## src/rtl/fb_pkg.sv

```systemverilog
// Shared framebuffer types, default geometry and the row/column address helper.
// The FB_CLEAR state exists only when FB_LINE_WRITER_CLEAR_EN is defined.
package fb_pkg;

   localparam int FB_WIDTH  = 640;
   localparam int FB_HEIGHT = 480;
   localparam int FB_PIX_W  = 3;

   typedef enum logic [1:0] {
      FB_IDLE   = 2'd0,
      FB_WRITE  = 2'd1,
      FB_FINISH = 2'd2
`ifdef FB_LINE_WRITER_CLEAR_EN
      ,
      FB_CLEAR  = 2'd3
`endif
   } fb_wr_state_t;

   // Linear RAM address of a pixel; also used by the VGA scan address generator.
   function automatic int unsigned fb_addr(input int unsigned row,
                                           input int unsigned col,
                                           input int unsigned width = FB_WIDTH);
      return row * width + col;
   endfunction

endpackage

```

## src/rtl/fb_line_writer_if.sv

```systemverilog
// Line handshake plus display-RAM write port of the framebuffer line writer.
// master = UART/arbiter side, slave = fb_line_writer.
interface fb_line_writer_if
   import fb_pkg::*;
#(
   parameter int PIX_W  = FB_PIX_W,
   parameter int WIDTH  = FB_WIDTH,
   parameter int ROW_W  = 9,
   parameter int ADDR_W = 19
);
   logic                     line_valid;
   logic                     line_ready;
   logic [ROW_W-1:0]         line_row;
   logic [PIX_W*WIDTH-1:0]   line_data;
   logic                     ram_grant;
   logic                     ram_we;
   logic [ADDR_W-1:0]        ram_addr;
   logic [PIX_W-1:0]         ram_data;
   logic                     done;
   logic                     row_err;
   logic                     busy;
   logic                     clr_req;
   logic [PIX_W-1:0]         clr_pix;

   modport master (
      output line_valid, line_row, line_data, ram_grant, clr_req, clr_pix,
      input  line_ready, ram_we, ram_addr, ram_data, done, row_err, busy
   );

   modport slave (
      input  line_valid, line_row, line_data, ram_grant, clr_req, clr_pix,
      output line_ready, ram_we, ram_addr, ram_data, done, row_err, busy
   );
endinterface

```

## src/rtl/fb_line_shifter.sv

```systemverilog
// Shadow register holding one pixel line; loads a full line and shifts out
// one pixel (PIX_W bits) at a time, pixel 0 always in the low bits.
module fb_line_shifter
   import fb_pkg::*;
#(
   parameter int PIX_W = FB_PIX_W,
   parameter int WIDTH = FB_WIDTH
) (
   input  logic                   clk,
   input  logic                   rst_n,
   input  logic                   load,
   input  logic                   shift,
   input  logic [PIX_W*WIDTH-1:0] line_in,
   output logic [PIX_W-1:0]       pix0
);
   logic [PIX_W*WIDTH-1:0] shadow_q, shadow_d;

   always_comb begin
      shadow_d = shadow_q;
      if (load) begin
         shadow_d = line_in;
      end else if (shift) begin
         shadow_d = shadow_q >> PIX_W;
      end
   end

   always_ff @(posedge clk or negedge rst_n) begin
      if (!rst_n) begin
         shadow_q <= '0;
      end else begin
         shadow_q <= shadow_d;
      end
   end

   assign pix0 = shadow_q[PIX_W-1:0];

endmodule

```

## src/rtl/fb_line_writer.sv

```systemverilog
// Accepts one pixel line via valid/ready and writes it into the display RAM on
// arbiter-granted cycles. Frame clear is compiled in with FB_LINE_WRITER_CLEAR_EN.
module fb_line_writer
   import fb_pkg::*;
#(
   parameter int PIX_W  = FB_PIX_W,
   parameter int WIDTH  = FB_WIDTH,
   parameter int HEIGHT = FB_HEIGHT,
   parameter int ROW_W  = 9,
   parameter int COL_W  = 10,
   parameter int ADDR_W = 19
) (
   input logic             clk,
   input logic             rst_n,
   fb_line_writer_if.slave bus
);
   localparam int unsigned      HEIGHT_U = HEIGHT;
   localparam logic [COL_W-1:0] LAST_COL = COL_W'(WIDTH - 1);

   fb_wr_state_t      state_q, state_d;
   logic [ADDR_W-1:0] base_q, base_d;
   logic [COL_W-1:0]  col_q, col_d;
   logic              row_err_q, row_err_d;

   logic [ROW_W-1:0]  row_in;
   logic              line_ready;
   logic              accept;
   logic              load;
   logic              shift;
   logic [PIX_W-1:0]  pix0;
   logic              ram_we;
   logic [ADDR_W-1:0] ram_addr;
   logic [PIX_W-1:0]  ram_data;

   assign row_in = bus.line_row;

`ifdef FB_LINE_WRITER_CLEAR_EN
   localparam logic [ADDR_W-1:0] LAST_ADDR = ADDR_W'(WIDTH * HEIGHT - 1);
   // A clear request wins over a simultaneous line, so hold off the handshake.
   assign line_ready = (state_q == FB_IDLE) && !bus.clr_req;
`else
   logic unused_clr;
   assign unused_clr = ^{bus.clr_req, bus.clr_pix};
   assign line_ready = (state_q == FB_IDLE);
`endif

   assign accept = bus.line_valid && line_ready;

   fb_line_shifter #(
      .PIX_W (PIX_W),
      .WIDTH (WIDTH)
   ) u_shifter (
      .clk     (clk),
      .rst_n   (rst_n),
      .load    (load),
      .shift   (shift),
      .line_in (bus.line_data),
      .pix0    (pix0)
   );

   always_comb begin
      state_d   = state_q;
      base_d    = base_q;
      col_d     = col_q;
      row_err_d = 1'b0;
      load      = 1'b0;
      shift     = 1'b0;
      unique case (state_q)
         FB_IDLE: begin
`ifdef FB_LINE_WRITER_CLEAR_EN
            if (bus.clr_req) begin
               base_d  = '0;
               state_d = FB_CLEAR;
            end else
`endif
            if (accept) begin
               if (32'(row_in) < HEIGHT_U) begin
                  load    = 1'b1;
                  base_d  = ADDR_W'(fb_addr(32'(row_in), 0, WIDTH));
                  col_d   = '0;
                  state_d = FB_WRITE;
               end else begin
                  row_err_d = 1'b1;
               end
            end
         end
         FB_WRITE: begin
            if (bus.ram_grant) begin
               col_d = col_q + COL_W'(1);
               shift = 1'b1;
               if (col_q == LAST_COL) begin
                  state_d = FB_FINISH;
               end
            end
         end
`ifdef FB_LINE_WRITER_CLEAR_EN
         // base doubles as the running clear address.
         FB_CLEAR: begin
            if (bus.ram_grant) begin
               base_d = base_q + ADDR_W'(1);
               if (base_q == LAST_ADDR) begin
                  state_d = FB_FINISH;
               end
            end
         end
`endif
         FB_FINISH: begin
            state_d = FB_IDLE;
         end
         default: begin
            state_d = FB_IDLE;
         end
      endcase
   end

   always_ff @(posedge clk or negedge rst_n) begin
      if (!rst_n) begin
         state_q   <= FB_IDLE;
         base_q    <= '0;
         col_q     <= '0;
         row_err_q <= 1'b0;
      end else begin
         state_q   <= state_d;
         base_q    <= base_d;
         col_q     <= col_d;
         row_err_q <= row_err_d;
      end
   end

   // RAM port is driven straight from registers; zero outside write states.
   always_comb begin
      ram_we   = 1'b0;
      ram_addr = '0;
      ram_data = '0;
      case (state_q)
         FB_WRITE: begin
            ram_we   = bus.ram_grant;
            ram_addr = base_q + ADDR_W'(col_q);
            ram_data = pix0;
         end
`ifdef FB_LINE_WRITER_CLEAR_EN
         FB_CLEAR: begin
            ram_we   = bus.ram_grant;
            ram_addr = base_q;
            ram_data = bus.clr_pix;
         end
`endif
         default: begin
            ram_we   = 1'b0;
         end
      endcase
   end

   assign bus.line_ready = line_ready;
   assign bus.ram_we     = ram_we;
   assign bus.ram_addr   = ram_addr;
   assign bus.ram_data   = ram_data;
   assign bus.done       = (state_q == FB_FINISH);
   assign bus.row_err    = row_err_q;
   assign bus.busy       = (state_q != FB_IDLE);

endmodule

```

## src/flat_wrapper.sv

```systemverilog
// flat-port wrapper written by rule: the top's interface ports become plain ports
module fb_line_writer_flat import fb_pkg::*;
#(
   parameter int PIX_W  = FB_PIX_W,
   parameter int WIDTH  = FB_WIDTH,
   parameter int HEIGHT = FB_HEIGHT,
   parameter int ROW_W  = 9,
   parameter int COL_W  = 10,
   parameter int ADDR_W = 19
)
  (clk, rst_n, bus_line_valid, bus_line_row, bus_line_data, bus_ram_grant, bus_clr_req, bus_clr_pix, bus_line_ready, bus_ram_we, bus_ram_addr, bus_ram_data, bus_done, bus_row_err, bus_busy);
  fb_line_writer_if #(.PIX_W(PIX_W), .WIDTH(WIDTH), .ROW_W(ROW_W), .ADDR_W(ADDR_W)) bus_i ();
  input logic clk;
  input logic rst_n;
  input wire logic [$bits(bus_i.line_valid)-1:0] bus_line_valid;
  input wire logic [$bits(bus_i.line_row)-1:0] bus_line_row;
  input wire logic [$bits(bus_i.line_data)-1:0] bus_line_data;
  input wire logic [$bits(bus_i.ram_grant)-1:0] bus_ram_grant;
  input wire logic [$bits(bus_i.clr_req)-1:0] bus_clr_req;
  input wire logic [$bits(bus_i.clr_pix)-1:0] bus_clr_pix;
  output wire logic [$bits(bus_i.line_ready)-1:0] bus_line_ready;
  output wire logic [$bits(bus_i.ram_we)-1:0] bus_ram_we;
  output wire logic [$bits(bus_i.ram_addr)-1:0] bus_ram_addr;
  output wire logic [$bits(bus_i.ram_data)-1:0] bus_ram_data;
  output wire logic [$bits(bus_i.done)-1:0] bus_done;
  output wire logic [$bits(bus_i.row_err)-1:0] bus_row_err;
  output wire logic [$bits(bus_i.busy)-1:0] bus_busy;
  assign bus_i.line_valid = bus_line_valid;
  assign bus_i.line_row = bus_line_row;
  assign bus_i.line_data = bus_line_data;
  assign bus_i.ram_grant = bus_ram_grant;
  assign bus_i.clr_req = bus_clr_req;
  assign bus_i.clr_pix = bus_clr_pix;
  assign bus_line_ready = bus_i.line_ready;
  assign bus_ram_we = bus_i.ram_we;
  assign bus_ram_addr = bus_i.ram_addr;
  assign bus_ram_data = bus_i.ram_data;
  assign bus_done = bus_i.done;
  assign bus_row_err = bus_i.row_err;
  assign bus_busy = bus_i.busy;
  fb_line_writer #(.PIX_W(PIX_W), .WIDTH(WIDTH), .HEIGHT(HEIGHT), .ROW_W(ROW_W), .COL_W(COL_W), .ADDR_W(ADDR_W)) u_core (.clk(clk), .rst_n(rst_n), .bus(bus_i));
endmodule
```

## config.mk

```make
export PLATFORM = ihp-sg13g2
export DESIGN_NAME = fb_line_writer_flat
export DESIGN_NICKNAME = d
export VERILOG_FILES = /design/src/rtl/fb_pkg.sv /design/src/rtl/fb_line_writer_if.sv /design/src/rtl/fb_line_shifter.sv /design/src/rtl/fb_line_writer.sv /design/src/flat_wrapper.sv
export SDC_FILE = /design/constraint.sdc
export NUM_CORES = 2
export LEC_CHECK = 0
export BUFFER_PORTS_ARGS = -buffer_cell sg13g2_buf_1
export CAP_MARGIN = 15
export CORE_AREA = 20 20 652 655
export DETAILED_ROUTE_END_ITERATION = 10
export DIE_AREA = 0 0 672 675
export PLACE_DENSITY = 0.67
export SYNTH_ARGS = -nofsm -noshare
export SYNTH_HDL_FRONTEND = slang
export SYNTH_SLANG_ARGS = --single-unit
```

## constraint.sdc

```tcl
create_clock -name clk -period 3.3 [get_ports clk]
set_input_delay 0.33 -clock clk [delete_from_list [all_inputs] [get_ports clk]]
set_output_delay 0.33 -clock clk [all_outputs]
set_load 0.01 [all_outputs]
```

# Word-level counts from Yosys, hierarchy flattened

Index checks and enable logic that the tools add are counted.
W data, S select, Z words.

$add $sub $neg: 2
Multipliers: 1
Magnitude comparators: 1
Eq/ne operators: 7
Muxes and demuxes: 22
Reduce and logical (&&, ||, !) cells: 8

Operators with widths:

| cell                    | count |
|---|---|
| $mux W1920              | 2 |
| $mux W10                | 3 |
| $pmux W10 S2            | 1 |
| $add A19 B10 Y19        | 1 |
| $mux W19                | 1 |
| $mul A9 B3 Y12 const B  | 1 |
| $add A10 B1 Y10 const B | 1 |
| $eq A10 B10 Y1 const B  | 1 |
| $lt A9 B9 Y1 const B    | 1 |
| $mux W1                 | 9 |
| $mux W2                 | 4 |
| $reduce_and A4 Y1       | 2 |
| $ne A2 B2 Y1 const B    | 3 |
| $reduce_bool A2 Y1      | 3 |
| $pmux W2 S2             | 1 |
| $mux W3                 | 1 |
| $reduce_and A3 Y1       | 1 |
| $eq A2 B1 Y1 const B    | 1 |
| $eq A2 B2 Y1 const B    | 1 |
| $logic_not A2 Y1        | 1 |
| $ne A2 B1 Y1 const B    | 1 |
| $logic_and A1 B1 Y1     | 1 |

Flip-flop bits (word level): 1945
Word-level logic and storage cells: 46

# Depth between registers and ports, before layout

Word-level depth: 5
Gate-level depth with buffers: 12

# Cells and area by module

A second synthesis with hierarchy kept.

Cells, all modules: 6465
Area, all modules: 180942.6 µm²

By module, submodules not included:

| module          | instances | cells an instance | area an instance (µm²) | sequential area each (µm²) |
|---|---|---|---|---|
| fb_line_shifter | 1         | 6214              | 177542.7               | 94058.5 |
| fb_line_writer  | 1         | 251               | 3399.9                 | 1224.7 |

# Least setup slack after synthesis

No wires, ideal clock.

Kind: reg-to-output
From: register u_core.col_q[7]
To: output port bus_ram_addr[18]
Arrival: 1.182 ns
Setup slack: 1.788 ns
Stages on the path, launching flop included: 11
Buffers on the path: 4
Cells stage by stage: dfrbpq_1 > buf_8 > and2_1 > buf_4 > a221oi_1 > buf_2 > nor4_1 > buf_4 > nand4_1 > xor2_1 > nor2_1

Word-level cells in the longest chain between the ends: 2

Ends and longest elaborated chain:

| item                     | RTL line              | RTL |
|---|---|---|
| start: declaration       | fb_line_writer.sv:22  | `logic [COL_W-1:0] col_q, col_d;` |
| start signal: assignment | fb_line_writer.sv:125 | `col_q <= col_d;` |
| $add A19 B10 Y19         | fb_line_writer.sv:138 | `ram_addr = base_q + ADDR_W'(col_q);` |
| $mux W19                 | fb_line_writer.sv:135 | `case (state_q)` |
| end: declaration         | flat_wrapper.sv:23    | `output wire logic [$bits(bus_i.ram_addr)-1:0] bus_ram_addr;` |

Every way passes these cells.

# Worst setup path in the final report

From: input port bus_line_row[8]
To: register u_core.u_shifter.shadow_q[1581]

Word-level cells in the longest chain between the ends: 5

Ends and longest elaborated chain:

| item                                             | RTL line              | RTL |
|---|---|---|
| start: declaration                               | flat_wrapper.sv:16    | `input wire logic [$bits(bus_i.line_row)-1:0] bus_line_row;` |
| $lt A9 B9 Y1 (*)                                 | fb_line_writer.sv:77  | `if (32'(row_in) < HEIGHT_U) begin` |
| $mux W1 (*)                                      | fb_line_writer.sv:77  |  |
| $mux W1 (*)                                      | fb_line_writer.sv:76  | `if (accept) begin` |
| $mux W1 (*)                                      | fb_line_writer.sv:68  | `unique case (state_q)` |
| $mux W1920 or $reduce_bool A2 Y1 (tied branches) | -                     |  |
| end signal: assignment                           | fb_line_shifter.sv:31 | `shadow_q <= shadow_d;` |
| end: declaration                                 | fb_line_shifter.sv:16 | `logic [PIX_W*WIDTH-1:0] shadow_q, shadow_d;` |

Mark *: on every way between the ends. The rest lies on a longest branch, timed or not.
A chain may end at the register's enable or synchronous reset.

==> flow_summary.toml <==
[place]
dp_slack_ns = 0.669
placed_area_sq_um = 190000
dp.final_hpwl_microns = 379000
port_buffers = 1959
gp_congestion = 0.662

[layout]
final_cell_mix = "mux2_1 (3839), buf_1 (2902), dfrbpq_1 (1945)"
num-nets-final = 12000
drive_above_1_share = 0.0449
multiInputGateArea_sq_um = 71900
fin_area_sq_um = 217000
syn2layout_area_growth_pct = 22.4
fill_cells = 19600
final_common_cell = "mux2_1"
ff_latch_area_sq_um = 95300

[hold_path]
hold_path.class = "input pin to flop"
hp-start = "bus_line_data[1112]"
hold_depth = 3
holdPathEnd = "u_core.u_shifter.shadow_q[1112]"

[die]
ios = 1964
num_rows = 167
core_sq_um = 399000
die_h_microns = 675
tapCellCount = 0
die_w_microns = 672
start_util = 0.445
die-area_sq_um = 454000

[pwr]
p_comb_frac = 0.051
peakVddDrop_mv = 7.33
p_seq_frac = 0.558
intPower_mw = 48.5
power_leakage_nw = 13300
switchingPower_mw = 8.96
cellPowerDensity_nw_per_um2 = 265
swShare = 0.156
p_total_mw = 57.5
clockPowerShare = 0.391

[logic_synthesis]
ys_warn_count = 1
syn-num-nets = 8459
yosys.area.top_type = "dfrbpq_1"
post_synth_main_area_contributors = "dfrbpq_1 (54%), mux2_1 (39%), buf_8 (3.1%)"
ys_seq_area_frac = 0.537
ys_types = 32
synthCells = 6522
synth.cell_area_sq_um = 177000
synth_top_cell_area_share = 0.537
syn_area_per_cell_sq_um = 27.2
ys_seq_elements = 1945

[setup_path]
regToRegSetupSlack_ns = 0.95
worst-path-max-fanout = 8
crit_type = "input pin to flop"
r2r_cells = 11
crit_path_end_kind = "flop"
cp_data_required_time_ns = 3.63
r2r-end = "u_core.u_shifter.shadow_q[1581]"
worstPathArrival_ns = 2.94
r2r-start = "u_core.state_q[0]"
crit_path_start_kind = "input pin"

[sta]
timing.fmax_mhz = 384
setup_viol_count_final = 0
drv_slew = 0
rsz0062_at_grt = "no"
skew_ns = 0.0141
finalSetupTns_ns = 0
max-slew-margin-rel = 0.746
worstMarginPinSlew_ns = 0.637
finalWorstSetupSlack_ns = 0.693
period_share = 0.790
drv_fanout = 1
finalHoldViolations = 0
period_minus_slack_ns = 2.61

[routing]
first_iter_violations = 3667
route.detailed.vias_per_inst = 6.53
drc = 0
ant_nets = 0
wl_per_cell_microns = 45.6
wl_metal4_microns = 14100
firstDrtPassIters = 5
routed_wl_microns = 462000
vias = 66100
wl_metal3_microns = 223000
wl_metal2_microns = 223000

[clock_network]
cts_tree = "done"
cts_max_level = 6
cts_buffers = 325
cts_root_buf = "buf_16"
cts.clk_slew.worst_paths_ns = 0.02
cts_resized = 0
cts_num_sinks = 1945
cts_setup_buffers = 0
worstSkewPairLatency_ns = 0.45
ctsHoldBuffers = 725
cts.path.max_buffers = 4

[grt]
track_usage = 0.125
grt_pass1_wl_microns = 637000
grt_pass1_vias = 72800
antenna_found_initial = 105
grt_overflow = 0
grt_start_max_net_pins = 17

[run]
cap_violations = 0

[run_status]
status = "finished, violations left"
violations = "max-fanout violations"
==> cell families (layout without fill, tap and decap cells) <==
| kind of cell | count (synthesis) | count (layout) | share of synthesized area |
|---|---|---|---|
| mux | 3839 | 3839 | 0.393 |
| flops | 1945 | 1945 | 0.537 |
| buf+inv | 518 | 4097 | 0.0577 |
| simple gates | 140 | 140 | 0.00699 |
| compound gates | 48 | 48 | 0.00280 |
| xor+xnor | 32 | 32 | 0.00262 |
| other cells | 0 | 18 | 0 |
==> critical path, cell delays in order <==
cell and delay, ns:
dlygate4sd3_1 0.38, buf_1 0.19, nand4_1 0.21, nand3_1 0.13, buf_8 0.14, buf_2 0.14, buf_1 0.24, buf_1 0.26
buf_1 0.28, buf_1 0.27, mux2_1 0.22, mux2_1 0.12
==> cells in the mapped netlist (all sizes together) <==
cell / count
nand4: 4
a21o: 6
or3: 3
nand3: 12
a21oi: 8
nand3b: 3
and2: 24
dfrbpq: 1945
nor3: 6
nor2b: 7
nand2b: 6
or2: 10
xnor2: 17
a221oi: 3
xor2: 15
inv: 13
and3: 4
a22oi: 10
nor2: 28
buf: 505
mux2: 3839
or4: 2
nand2: 26
nor4: 5
o21ai: 21
==> final cells by class <==
type,instances,share of cell area
inverter,13,0.000351
clock inverter,1,0.0000251
timing repair buffer,3745,0.158
multi-input combinational,4059,0.331
antenna,18,0.000451
clock buffer,338,0.0706
sequential,1945,0.439
==> worst max path at each step <==
stage,start,endpoint,depth (start not counted)
final,bus_line_row[8],u_core.u_shifter.shadow_q[1581],12
after global routing,u_core.col_q[7],bus_ram_addr[18],7
after CTS,u_core.col_q[7],bus_ram_addr[18],7
after detailed placement,bus_line_row[8],u_core.u_shifter.shadow_q[838],12
after global placement,bus_line_row[8],u_core.u_shifter.shadow_q[1240],11
after floorplan,u_core.col_q[7],bus_ram_addr[18],10
==> power groups by stage <==
stage               registers (mW)  clock network (mW)  logic (mW)
global route                  32.1                23.3        3.07
floorplan                     32.3                   0        1.23
global placement              32.3                   0        2.27
finish                        32.1                22.5        2.91
CTS                           32.1                22.5        2.89
detailed placement            32.3                   0        2.29
==> registers in the layout, indices dropped and copies added, names as in the netlist <==
name and count:
u_core.u_shifter.shadow_q 1920, u_core.base_q 12, u_core.col_q 10, u_core.state_q 2, u_core.bus.row_err 1
==> per-layer routing <==
metal   track usage  vias to the layer above  part of all wire
Metal5     0.000553                        -            0.0032
Metal4      0.00546                      168             0.031
Metal3        0.220                     1504              0.48
Metal2        0.280                    31900              0.48
Metal1            -                    32500                 -
==> metrics by stage <==
stage,hold slack (ns),cells,utilization
after floorplan,0.272,6522,-
after global placement,0.293,9030,0.476
after detailed placement,0.293,9032,0.476
after CTS,0.00000988,10100,0.544
after global routing,0.000808,10100,0.544
final,0.166,10100,0.544
No activity file was read; power rests on OpenSTA's default activity.
